--- src/rtl/rb_read_port_arbiter_if.sv ---
// rb_read_port_arbiter_if: requester/register-bank read port bundle for the round-robin read arbiter
interface rb_read_port_arbiter_if #(
  parameter int N_REQ = 4,
  parameter int DW    = 16,
  parameter int AW    = 3
);
  logic [N_REQ-1:0]    req;
  logic [N_REQ*AW-1:0] req_addr;
  logic [AW-1:0]       mux_sel;
  logic [DW-1:0]       mux_data;
  logic [N_REQ-1:0]    gnt;
  logic                rd_valid;
  logic [DW-1:0]       rd_data;
  logic [2:0]          rd_id;
  logic                busy;
  modport slave (
    input  req, req_addr, mux_data,
    output mux_sel, gnt, rd_valid, rd_data, rd_id, busy
  );
  modport master (
    output req, req_addr, mux_data,
    input  mux_sel, gnt, rd_valid, rd_data, rd_id, busy
  );
endinterface

--- src/rtl/rb_read_port_arbiter.sv ---
// rb_read_port_arbiter: round-robin arbiter sequencing N_REQ requesters onto the register bank's single read mux
module rb_read_port_arbiter #(
  parameter int N_REQ = 4,
  parameter int DW    = 16,
  parameter int AW    = 3
) (
  input logic                   clk,
  input logic                   rst_n,
  rb_read_port_arbiter_if.slave rp
);
  typedef enum logic {IDLE, SEL} state_t;
  state_t           r_state, w_next;
  logic [2:0]       r_ptr, r_win, r_rd_id, w_win;
  logic [AW-1:0]    r_mux_sel, w_addr;
  logic [N_REQ-1:0] r_gnt, w_elig;
  logic             r_rd_valid, w_req_w;
  logic [DW-1:0]    r_rd_data;
  assign w_elig  = rp.req & ~r_gnt;
  assign w_req_w = |(rp.req & (N_REQ'(1) << r_win));
  always_comb begin
    w_win  = '0;
    w_addr = '0;
    for (int j = N_REQ-1; j >= 0; j--)
      if (w_elig[j]) begin
        w_win  = 3'(j);
        w_addr = rp.req_addr[j*AW +: AW];
      end
    for (int j = N_REQ-1; j >= 0; j--)
      if (w_elig[j] && 3'(j) >= r_ptr) begin
        w_win  = 3'(j);
        w_addr = rp.req_addr[j*AW +: AW];
      end
  end
  always_comb begin
    w_next = r_state;
    w_next = (r_state == SEL) ? IDLE : (|w_elig ? SEL : IDLE);
  end
  always_ff @(posedge clk or negedge rst_n) begin
    if (!rst_n) begin
      r_state    <= IDLE;
      r_ptr      <= '0;
      r_win      <= '0;
      r_mux_sel  <= '0;
      r_gnt      <= '0;
      r_rd_valid <= 1'b0;
      r_rd_data  <= '0;
      r_rd_id    <= '0;
    end else begin
      r_state    <= w_next;
      r_gnt      <= '0;
      r_rd_valid <= 1'b0;
      if (r_state == IDLE && |w_elig) begin
        r_win     <= w_win;
        r_mux_sel <= w_addr;
      end
      if (r_state == SEL && w_req_w) begin
        r_rd_data  <= rp.mux_data;
        r_rd_id    <= r_win;
        r_gnt      <= N_REQ'(1) << r_win;
        r_rd_valid <= 1'b1;
        r_ptr      <= (r_win == 3'(N_REQ-1)) ? '0 : r_win + 3'd1;
      end
    end
  end
  assign rp.mux_sel  = r_mux_sel;
  assign rp.gnt      = r_gnt;
  assign rp.rd_valid = r_rd_valid;
  assign rp.rd_data  = r_rd_data;
  assign rp.rd_id    = r_rd_id;
  assign rp.busy     = (r_state == SEL);
endmodule
--- src/flat_wrapper.sv ---
// flat-port wrapper written by rule: the top's interface ports become plain ports
module rb_read_port_arbiter_flat 
#(
  parameter int N_REQ = 4,
  parameter int DW    = 16,
  parameter int AW    = 3
)
  (clk, rst_n, rp_req, rp_req_addr, rp_mux_data, rp_mux_sel, rp_gnt, rp_rd_valid, rp_rd_data, rp_rd_id, rp_busy);
  rb_read_port_arbiter_if #(.N_REQ(N_REQ), .DW(DW), .AW(AW)) rp_i ();
  input logic clk;
  input logic rst_n;
  input wire logic [$bits(rp_i.req)-1:0] rp_req;
  input wire logic [$bits(rp_i.req_addr)-1:0] rp_req_addr;
  input wire logic [$bits(rp_i.mux_data)-1:0] rp_mux_data;
  output wire logic [$bits(rp_i.mux_sel)-1:0] rp_mux_sel;
  output wire logic [$bits(rp_i.gnt)-1:0] rp_gnt;
  output wire logic [$bits(rp_i.rd_valid)-1:0] rp_rd_valid;
  output wire logic [$bits(rp_i.rd_data)-1:0] rp_rd_data;
  output wire logic [$bits(rp_i.rd_id)-1:0] rp_rd_id;
  output wire logic [$bits(rp_i.busy)-1:0] rp_busy;
  assign rp_i.req = rp_req;
  assign rp_i.req_addr = rp_req_addr;
  assign rp_i.mux_data = rp_mux_data;
  assign rp_mux_sel = rp_i.mux_sel;
  assign rp_gnt = rp_i.gnt;
  assign rp_rd_valid = rp_i.rd_valid;
  assign rp_rd_data = rp_i.rd_data;
  assign rp_rd_id = rp_i.rd_id;
  assign rp_busy = rp_i.busy;
  rb_read_port_arbiter #(.N_REQ(N_REQ), .DW(DW), .AW(AW)) u_core (.clk(clk), .rst_n(rst_n), .rp(rp_i));
endmodule
--- config.mk ---
export PLATFORM = ihp-sg13g2
export DESIGN_NAME = rb_read_port_arbiter_flat
export DESIGN_NICKNAME = d
export VERILOG_FILES = /design/src/rtl/rb_read_port_arbiter_if.sv /design/src/rtl/rb_read_port_arbiter.sv /design/src/flat_wrapper.sv
export SDC_FILE = /design/constraint.sdc
export NUM_CORES = 1
export LEC_CHECK = 0
export BUFFER_PORTS_ARGS = -buffer_cell sg13g2_buf_2
export CELL_PAD_IN_SITES_DETAIL_PLACEMENT = 1
export CELL_PAD_IN_SITES_GLOBAL_PLACEMENT = 1
export CORE_UTILIZATION = 35
export CTS_CLUSTER_SIZE = 4
export DETAILED_ROUTE_END_ITERATION = 6
export PLACE_DENSITY = 0.81
export SYNTH_ARGS = -nofsm -noshare
export SYNTH_HDL_FRONTEND = slang
export SYNTH_SLANG_ARGS = --single-unit
--- constraint.sdc ---
create_clock -name clk -period 3.15 [get_ports clk]
set_clock_uncertainty 0.15 [all_clocks]
set_input_delay 0.63 -clock clk [delete_from_list [all_inputs] [get_ports clk]]
set_output_delay 0.63 -clock clk [all_outputs]
set_load 0.02 [all_outputs]
==> summary.txt, run 1 <==
Clocking
  – Clock latency on the worst-skew pair: 0.21 ns
  – Clock Path Buffers: 2
  – H-Tree Depth: 3
  – Num CTS Buffers: 9
  – Clk sink count: 31
  – CTS tree: done
  – Resized cells post-CTS: 0
  – CTS Hold Bufs: 0
  – Post CTS Setup Buffer Count: 0
  – CTS Root Buffer Type: buf_4
  – Reg clk slew, reported paths: 0.04 ns

Worst setup path
  – WP buf/inv: 3
  – Largest delay share family, worst path: buffers and inverters
  – Reg-to-Reg Start: u_core.r_win[0]
  – Startpoint types: input pin
  – Cell count of the worst reg-to-reg path: 5
  – CP endpoint kind: flop
  – Slowest CP cell: buf_1
  – Path length in cells of the critical path: 6
  – Crit path from: rp_req[1]
  – Crit path largest cell delay: 0.22 ns
  – Critical path class: in2reg
  – CP Max Fanout: 8
  – WP data required: 3.09 ns
  – Top cell by count, worst path: buf_1
  – Critical path arrival: 1.55 ns
  – CP cell instances: buf_2 > mux4_1 > nand2_2 > buf_1 > buf_1 > mux2_1

Route
  – Drt pass-1 iters: 4
  – Wirelength per Cell: 29.3 um
  – Detail Route Antenna Nets: 0
  – 1st-iter DRT viols: 57
  – Final wirelength: 6.03 mm
  – Vias per inst: 5.97
  – Vias: 1230
  – # DRC: 0

Pwr
  – Lkg Pwr: 0.265 uW
  – Sequential share of power: 0.537
  – Internal power: 1170 uW
  – Clock power frac: 0.115
  – Gate power share: 0.348
  – Max IR drop VDD: 2.75 mV
  – Net switching power: 465 uW
  – Sw frac: 0.284
  – Pwr per Cell Area: 479 nW/um^2

Synth
  – Seq/Total Area, Yosys: 0.550
  – Syn Nets: 167
  – Post-synthesis simple-gate area fraction: 0.128
  – XOR/XNOR Fraction of Synth Area: 0.00525
  – Netlist cell types: 27
  – Commonest cells in the netlist: dfrbpq_1, mux2_1, o21ai_1
  – Post-Synthesis Cell Area: 2760 um^2
  – Leading area contributor after synthesis: dfrbpq_1
  – Post-synthesis mux area share: 0.132
  – Synth area leaders: dfrbpq_1, mux2_1, a221oi_1
  – Syn. warnings: 1
  – Syn_area_per_cell: 20.8 um^2
  – Yosys reg bits: 31
  – Compound-Gate Fraction of Synth Area: 0.138
  – Main combinational cell family by area after synthesis: compound AO/OA/AOI/OAI gates
  – Synth Instances: 133
  – Top FF cell, synth: dfrbpq_1
  – Top-area cell type share of the netlist area: 0.550
  – Count leader, synth: dfrbpq_1

Run status
  – Status: finished, final reports clean

Global routing
  – Total GRT Usage: 0.0566
  – Global-route wire length before repair: 9.41 mm
  – Initial antenna violation count: 0
  – Largest net degree at the start of global routing: 9
  – Vias in the first global route: 1416
  – Global route overflow: 0

Worst hold path
  – Hold Crit Depth: 2
  – Hold path start: u_core.rp.rd_id[0]
  – Hold Crit Class: reg2reg

Placement
  – GP Congestion: 0.537
  – DP HPWL: 5.05 mm
  – Cells after DPL: 196
  – Post-place setup slack: 1.32 ns
  – Port bufs: 60

Timing
  – Relative slew slack: 0.904
  – Fin Setup TNS: 0 ns
  – Slew Limit Fails: 0
  – Final Cycle Share: 0.509
  – Final worst slack: 1.55 ns
  – Slew @ Worst Pin: 0.240 ns
  – RSZ-0062 raised after global routing: no
  – Hold Fails Final Rpt: 0
  – Final Setup Violations: 0
  – Max frequency: 624 MHz
  – Min Tclk post-route: 1.60 ns
  – Max-fanout violation count: 0

Floorplan
  – Die X: 124 um
  – Die Span Y: 124 um
  – FP Rows: 23
  – Tap cell count: 0
  – Io pins: 62
  – Core ar.: 7680 um^2
  – Die area: 15300 um^2
  – Initial Util: 0.360

Cells and area
  – Fraction of layout cells with a size suffix above 1: 0.364
  – FILL cells: 549
  – Post-route insts no fill: 206
  – Final net count: 241
  – Diode count: 0
  – Synth-to-layout area growth: 23.5%

Job
  – Max-capacitance violation count: 0
-- cell usage in the layout, fill, tap and decap left out, types with 4 or more instances in the layout --
cell type	count
o21ai_1	13
inv_1	6
dfrbpq_1	31
mux2_1	18
nand2_1	7
buf_1	9
a221oi_1	9
a21oi_1	4
nand3b_1	6
buf_4	9
a21o_1	5
nor2b_2	4
buf_2	60
-- tightest hold or removal path, stage by stage (launching register included) --
cell      delay [ns]
dfrbpq_1        0.18
nand2_1         0.04
o21ai_1         0.05
-- sequential cells by signal, indices dropped and copies added, names as in the netlist --
| register | cells |
|---|---|
| u_core.rp.rd_id | 2 |
| u_core.r_win | 2 |
| u_core.r_ptr | 2 |
| u_core.rp.busy | 1 |
| u_core.rp.gnt | 4 |
| u_core.rp.rd_data | 16 |
| u_core.rp.mux_sel | 3 |
| u_core.rp.rd_valid | 1 |
-- kinds of logic after synthesis --
kind of cell | after synthesis
other cells | 1
xor+xnor | 1
simple gates | 36
buf+inv | 11
mux | 19
compound gates | 34
flops | 31
-- worst paths after layout --
| path | end | slack [ns] |
|---|---|---|
| worst max-delay path | u_core.rp.rd_data[9] | 1.55 |
| worst min-delay path | u_core.rp.rd_id[0] | 0.15 |
| worst max register to register | u_core.rp.rd_data[9] | 1.69 |
| worst min register to register | u_core.rp.rd_id[0] | 0.15 |
| max in group asynchronous | u_core.rp.mux_sel[1] | 1.88 |
| min in group asynchronous | u_core.rp.rd_data[12] | 0.44 |
-- layout make-up --
| cell class | count | area (um^2) | area share |
|---|---|---|---|
| inverters | 5 | 27.2 | 0.00797 |
| multi-input cells | 90 | 1110 | 0.326 |
| clock buffers | 9 | 131 | 0.0383 |
| flip-flops and latches | 31 | 1520 | 0.445 |
| tie cells | 1 | 7.26 | 0.00213 |
| repair buffers | 69 | 610 | 0.179 |
| clock inverters | 1 | 5.44 | 0.00159 |
-- power by group through the flow --
stage               clock, uW  sequential (uW)  combinational (uW)
floorplan                   0              942                 334
global placement            0              886                 560
detailed placement          0              885                 581
CTS                       195              885                 576
global route              214              905                 619
finish                    188              879                 569
-- routing by layer --
layer	global-route usage	part of all wire	wire length, um
Metal3	0.0968	0.48	2910
Metal4	0	0.018	107
Metal5	0	0	0
Metal2	0.134	0.50	3010
-- through the flow --
| step | hold WS (ns) | area (um^2) | power (uW) | util |
|---|---|---|---|---|
| 2_1_floorplan | 0.170 | 2760 | 1280 | - |
| 3_3_place_gp | 0.123 | 3280 | 1450 | 0.427 |
| 3_5_place_dp | 0.147 | 3280 | 1470 | 0.427 |
| 4_1_cts | 0.157 | 3410 | 1660 | 0.444 |
| 5_1_grt | 0.173 | 3410 | 1740 | 0.444 |
| 6_report | 0.153 | 3410 | 1640 | 0.444 |
Power figures use the tool's default switching activity.
==> inputs of run 2 (changes only) <==
clock period = 1.65 ns   (was 3.15 ns; I/O delays follow)
==> run 2 against run 1 <==
Against the previous run:
- critical path depth shrank 2
- sequential power increased by 91%
- die area unchanged
- via count decreased by 0.65%
- clock power rose by 92%
- design area down 0.16%
- routed wire length rose by 1.2%
- flip-flop and latch count unchanged
==> summary.txt, run 2 (synthesized netlist as in run 1, its figures left out) <==
Run status
  – Status: finished, final reports clean

Floorplan
  – Io pins: 62 (unchanged)
  – Die X: 124 um (unchanged)
  – Die Span Y: 124 um (unchanged)
  – Initial Util: 0.360 (unchanged)
  – Tap cell count: 0 (unchanged)
  – Die area: 15300 um^2 (unchanged)
  – FP Rows: 23 (unchanged)
  – Core ar.: 7680 um^2 (unchanged)

Clocking
  – Clock Path Buffers: 2 (unchanged)
  – Post CTS Setup Buffer Count: 0 (unchanged)
  – Num CTS Buffers: 9 (unchanged)
  – Clock latency on the worst-skew pair: 0.21 ns (about the same)
  – CTS tree: done
  – CTS Hold Bufs: 0 (unchanged)
  – Clk sink count: 31 (unchanged)
  – H-Tree Depth: 3 (unchanged)
  – CTS Root Buffer Type: buf_4
  – Reg clk slew, reported paths: 0.04 ns (about the same)
  – Resized cells post-CTS: 0 (unchanged)

Route
  – Vias per inst: 5.96 (-0.17%)
  – 1st-iter DRT viols: 59 (+3.5%)
  – Detail Route Antenna Nets: 0 (unchanged)
  – # DRC: 0 (unchanged)
  – Final wirelength: 6.11 mm (+1.2%)
  – Drt pass-1 iters: 4 (unchanged)
  – Vias: 1222 (-0.65%)
  – Wirelength per Cell: 29.8 um (+1.7%)

Pwr
  – Lkg Pwr: 0.267 uW (+0.88%)
  – Pwr per Cell Area: 918 nW/um^2 (+91%)
  – Internal power: 2240 uW (+91%)
  – Gate power share: 0.347 (about the same)
  – Clock power frac: 0.115 (about the same)
  – Sequential share of power: 0.538 (about the same)
  – Net switching power: 893 uW (+92%)
  – Max IR drop VDD: 7.73 mV (+180%)
  – Sw frac: 0.285 (+0.00144)

Timing
  – Max frequency: 743 MHz
  – Final worst slack: 0.304 ns (-1.24 ns)
  – Slew Limit Fails: 0 (unchanged)
  – Hold Fails Final Rpt: 0 (unchanged)
  – Slew @ Worst Pin: 0.259 ns (+0.0187 ns)
  – Fin Setup TNS: 0 ns (unchanged)
  – Min Tclk post-route: 1.35 ns
  – Final Cycle Share: 0.816
  – Max-fanout violation count: 0 (unchanged)
  – Relative slew slack: 0.897 (-0.00746)
  – Final Setup Violations: 0 (unchanged)
  – RSZ-0062 raised after global routing: no

Cells and area
  – Synth-to-layout area growth: 23.3%
  – Diode count: 0 (unchanged)
  – Area of the multi-input gates: 1110 um^2 (unchanged)
  – Most frequent cells in the layout: buf_2, dfrbpq_1, mux2_1
  – Most common cell after layout, fill and taps aside: buf_2
  – Fraction of layout cells with a size suffix above 1: 0.371 (+0.00665)
  – Core Util, Final: 0.444 (-0.000709)
  – Register area: 1520 um^2 (unchanged)
  – FILL cells: 535 (-2.6%)
  – Final net count: 240 (-0.41%)
  – Number of flip-flops in the largest register: 16 (unchanged)

Placement
  – DP HPWL: 5.09 mm (+0.89%)
  – GP Congestion: 0.549 (+2.2%)
  – Port bufs: 60 (unchanged)
  – Post-place setup slack: 0.186 ns (-1.14 ns)

Global routing
  – Total GRT Usage: 0.0568 (+0.000263)
  – GRT Metal3 Usage: 0.0972 (+0.000457)
  – GR Util Metal2: 0.135 (+0.000615)
  – Initial antenna violation count: 0 (unchanged)
  – Global-route wire length before repair: 9.58 mm (+1.8%)
  – Largest net degree at the start of global routing: 9 (unchanged)
  – Global route overflow: 0 (unchanged)
  – Vias in the first global route: 1398 (-1.3%)
  – GRT busiest layer: Metal2
  – GR Util Metal4: 0 (unchanged)

Worst hold path
  – Hold Crit Class: in2reg
  – Hold Crit Depth: 2 (unchanged)

Job
  – Max-capacitance violation count: 0 (unchanged)

Worst setup path
  – CP Max Fanout: 8 (unchanged)
  – Critical path class: reg2reg
  – Critical path arrival: 1.29 ns (-0.26 ns)
  – WP data required: 1.60 ns (-1.49 ns)
  – CP endpoint kind: flop
  – Startpoint types: flop
  – Cell count of the worst reg-to-reg path: 4 (-1)
run 2: changes by cell type in the layout (fill, tap and decap cells not counted):
cell | previous run | this run
buf_1 | 9 | 7
buf_2 | 60 | 61
run 2: power by group through the flow:
| stage | combinational [uW] | sequential (uW) | clock (uW) |
|---|---|---|---|
| after floorplan | 638 | 1800 | 0 |
| after global placement | 1070 | 1690 | 0 |
| after detailed placement | 1100 | 1690 | 0 |
| after CTS | 1100 | 1690 | 371 |
| after global routing | 1180 | 1720 | 405 |
| final | 1080 | 1680 | 361 |
run 2: worst paths after layout:
path / startpoint / end / slack, ns
setup / recovery: u_core.r_win[0] / u_core.rp.rd_data[11] / 0.30
setup reg to reg: u_core.r_win[0] / u_core.rp.rd_data[11] / 0.30
hold reg to reg: u_core.rp.rd_data[5] / u_core.rp.rd_data[5] / 0.17
max in group asynchronous: rst_n / u_core.r_win[1] / 0.86
hold / removal: rp_mux_data[7] / u_core.rp.rd_data[7] / 0.16
min in group asynchronous: rst_n / u_core.rp.rd_id[0] / 0.20
run 2: critical path, cell delays in order, from the launching register on:
cell and delay [ns]:
dfrbpq_1 0.29, mux4_1 0.29, nand2_2 0.10, buf_1 0.21, mux2_1 0.20
run 2: layer usage:
metal / vias to the layer above / wire, um
Metal5: - / 0
Metal4: 0 / 34
Metal2: 545 / 3160
Metal3: 18 / 2910
Metal1: 659 / -
run 2: cell type report:
class / count / share of cell area
sequential: 31 / 0.446
inverter: 5 / 0.00799
tie: 1 / 0.00213
multi-input combinational: 90 / 0.327
timing repair buffer: 68 / 0.177
clock inverter: 1 / 0.00160
clock buffer: 9 / 0.0383
run 2: through the flow:
step                      area, um^2  power [uW]  hold slack (ns)  instances
after floorplan                 2760        2440            0.170        133
after global placement          3270        2760            0.131        195
after detailed placement        3270        2800            0.158        195
after CTS                       3410        3160            0.149        205
after global routing            3410        3310            0.138        205
final                           3410        3130            0.156        205
==> inputs of run 3 (changes only) <==
PLACE_DENSITY = 0.84   (was 0.81)
clock period = 1.2 ns   (was 1.65 ns; I/O delays follow)
==> run 3 against run 2 <==
Against the previous run:
- worst hold slack worse by 0.090 ns
- clock power increased by 39%
- first-iteration DRC count decreased by 37%
- critical endpoint is now u_core.rp.rd_data[13]
- critical path type unchanged
==> summary.txt, run 3 (synthesized netlist as in run 1, its figures left out) <==
Worst setup path
  – Crit Reg-Reg Endpoint: u_core.rp.rd_data[13]
  – Crit path largest cell delay: 0.25 ns (-0.04 ns)
  – Cell count of the worst reg-to-reg path: 4 (unchanged)
  – Critical path class: reg2reg
  – CP Max Fanout: 8 (unchanged)
  – CP endpoint kind: flop
  – R2r setup slk: 0.05 ns (-0.25 ns)
  – Slowest CP cell: mux4_1
  – Startpoint types: flop
  – CP cell instances: mux4_1 > nand2_2 > buf_2 > mux2_1
  – WP data required: 1.14 ns (-0.46 ns)
  – Reg-to-Reg Start: u_core.r_win[0]
  – Critical path arrival: 1.09 ns (-0.20 ns)

Route
  – Detail Route Antenna Nets: 0 (unchanged)
  – # DRC: 0 (unchanged)
  – Drt pass-1 iters: 4 (unchanged)
  – Wirelength per Cell: 28.2 um (-5.1%)
  – Final wirelength: 6.36 mm (+4.1%)
  – Vias: 1312 (+7.4%)
  – 1st-iter DRT viols: 37 (-37%)
  – Vias per inst: 5.83 (-2.2%)

Clocking
  – Reg clk slew, reported paths: 0.04 ns (about the same)
  – Clock Path Buffers: 2 (unchanged)
  – Clock latency on the worst-skew pair: 0.22 ns (about the same)
  – CTS Root Buffer Type: buf_4
  – H-Tree Depth: 3 (unchanged)
  – Clk sink count: 31 (unchanged)
  – CTS tree: done
  – Num CTS Buffers: 9 (unchanged)
  – CTS Hold Bufs: 0 (unchanged)

Timing
  – Slew @ Worst Pin: 0.219 ns (-0.0403 ns)
  – Final worst slack: 0.0521 ns (-0.252 ns)
  – Min Tclk post-route: 1.15 ns (-0.198 ns)
  – Max frequency: 871 MHz (+17%)
  – Fin Setup TNS: 0 ns (unchanged)
  – RSZ-0062 raised after global routing: no
  – Relative slew slack: 0.913 (+0.0161)
  – Final Setup Violations: 0 (unchanged)
  – Slew Limit Fails: 0 (unchanged)
  – Hold Fails Final Rpt: 0 (unchanged)
  – Max-fanout violation count: 0 (unchanged)
  – Final Cycle Share: 0.957 (+0.141)

Floorplan
  – Core ar.: 7680 um^2 (unchanged)
  – Die X: 124 um (unchanged)
  – Tap cell count: 0 (unchanged)
  – Die area: 15300 um^2 (unchanged)
  – Io pins: 62 (unchanged)
  – Die Span Y: 124 um (unchanged)
  – FP Rows: 23 (unchanged)
  – Initial Util: 0.360 (unchanged)

Placement
  – DP Area: 3440 um^2 (+5.1%)
  – Port bufs: 60 (unchanged)
  – Post-place setup slack: -0.130 ns (-0.316 ns)
  – Cells after DPL: 214 (+9.7%)
  – GP Congestion: 0.550 (+0.24%)
  – DP HPWL: 5.35 mm (+5.1%)

Cells and area
  – FILL cells: 533 (-0.37%)
  – Most frequent cells in the layout: buf_2, dfrbpq_1, buf_1
  – Post-route insts no fill: 225 (+9.8%)
  – Final Cell Area: 3590 um^2 (+5.4%)
  – Most common cell after layout, fill and taps aside: buf_2
  – Number of flip-flops in the largest register: 16 (unchanged)
  – Fraction of layout cells with a size suffix above 1: 0.373 (+0.00260)
  – Final net count: 260 (+8.3%)
  – Diode count: 0 (unchanged)
  – Synth-to-layout area growth: 29.9%

Global routing
  – Total GRT Usage: 0.0590 (+0.00217)
  – GRT Metal3 Usage: 0.0947 (-0.00252)
  – Vias in the first global route: 1483 (+6.1%)
  – GRT busiest layer: Metal2
  – GR Util Metal4: 0.00154 (+0.00154)
  – Largest net degree at the start of global routing: 9 (unchanged)
  – Global-route wire length before repair: 9.89 mm (+3.3%)
  – Initial antenna violation count: 0 (unchanged)
  – Global route overflow: 0 (unchanged)
  – GR Util Metal2: 0.147 (+0.0120)

Worst hold path
  – Hold Crit Class: in2async

Job
  – Max-capacitance violation count: 0 (unchanged)

Pwr
  – Pwr Total: 4430 uW (+42%)
  – Pwr per Cell Area: 1230 nW/um^2 (+35%)
  – Lkg Pwr: 0.256 uW (-4.2%)
  – Max IR drop VDD: 6.63 mV (-14%)

Run status
  – Status: finished, final reports clean
[run 3: changes by cell type in the layout (fill, tap and decap cells not counted), sizes merged]
cell	change
buf	+20
[run 3: layout make-up]
type / count / area, um^2 / area share
clock buffers: 9 / 131 / 0.0364
clock inverters: 1 / 5.44 / 0.00152
inverters: 5 / 27.2 / 0.00758
multi-input cells: 90 / 1120 / 0.312
flip-flops and latches: 31 / 1520 / 0.423
tie cells: 1 / 7.26 / 0.00202
repair buffers: 88 / 782 / 0.218
[run 3: stage by stage]
stage	util	hold WS, ns
finish	0.468	0.0666
floorplan	-	0.170
global placement	0.448	0.138
global route	0.468	0.0420
CTS	0.466	0.0560
detailed placement	0.448	0.158
[run 3: where the power goes]
| group | internal (uW) | switching (uW) |
|---|---|---|
| clock | 276 | 227 |
| combinational | 820 | 839 |
| sequential | 2080 | 196 |
[run 3: layer usage]
| layer | up-vias | wire length [um] |
|---|---|---|
| Metal5 | - | 0 |
| Metal4 | 0 | 165 |
| Metal3 | 23 | 2940 |
| Metal2 | 590 | 3250 |
| Metal1 | 699 | - |
[run 3: what timing repair did]
action | 4_1_cts | 5_1_grt
setup buffers | 0 | 1
resized for setup | 0 | 2
setup endpoints to repair | 0 | 4
[run 3: how the worst max path moves through the flow]
stage / start / endpoint / slack, ns
after CTS: u_core.rp.gnt[0] / u_core.rp.mux_sel[2] / 0.003
after global routing: u_core.r_win[0] / u_core.rp.rd_data[13] / 0.0009
after detailed placement: rp_req[0] / u_core.rp.mux_sel[2] / -0.13
after global placement: rp_req[0] / u_core.rp.mux_sel[1] / -0.09
final: u_core.r_win[0] / u_core.rp.rd_data[13] / 0.05
after floorplan: u_core.rp.gnt[0] / u_core.rp.mux_sel[0] / 0.07
[run 3: critical path: cells and delay by family (launching register included)]
family / cells / cell delay (ns)
simple gates: 1 / 0.08
mux: 2 / 0.44
flops: 1 / 0.20
buf+inv: 1 / 0.16
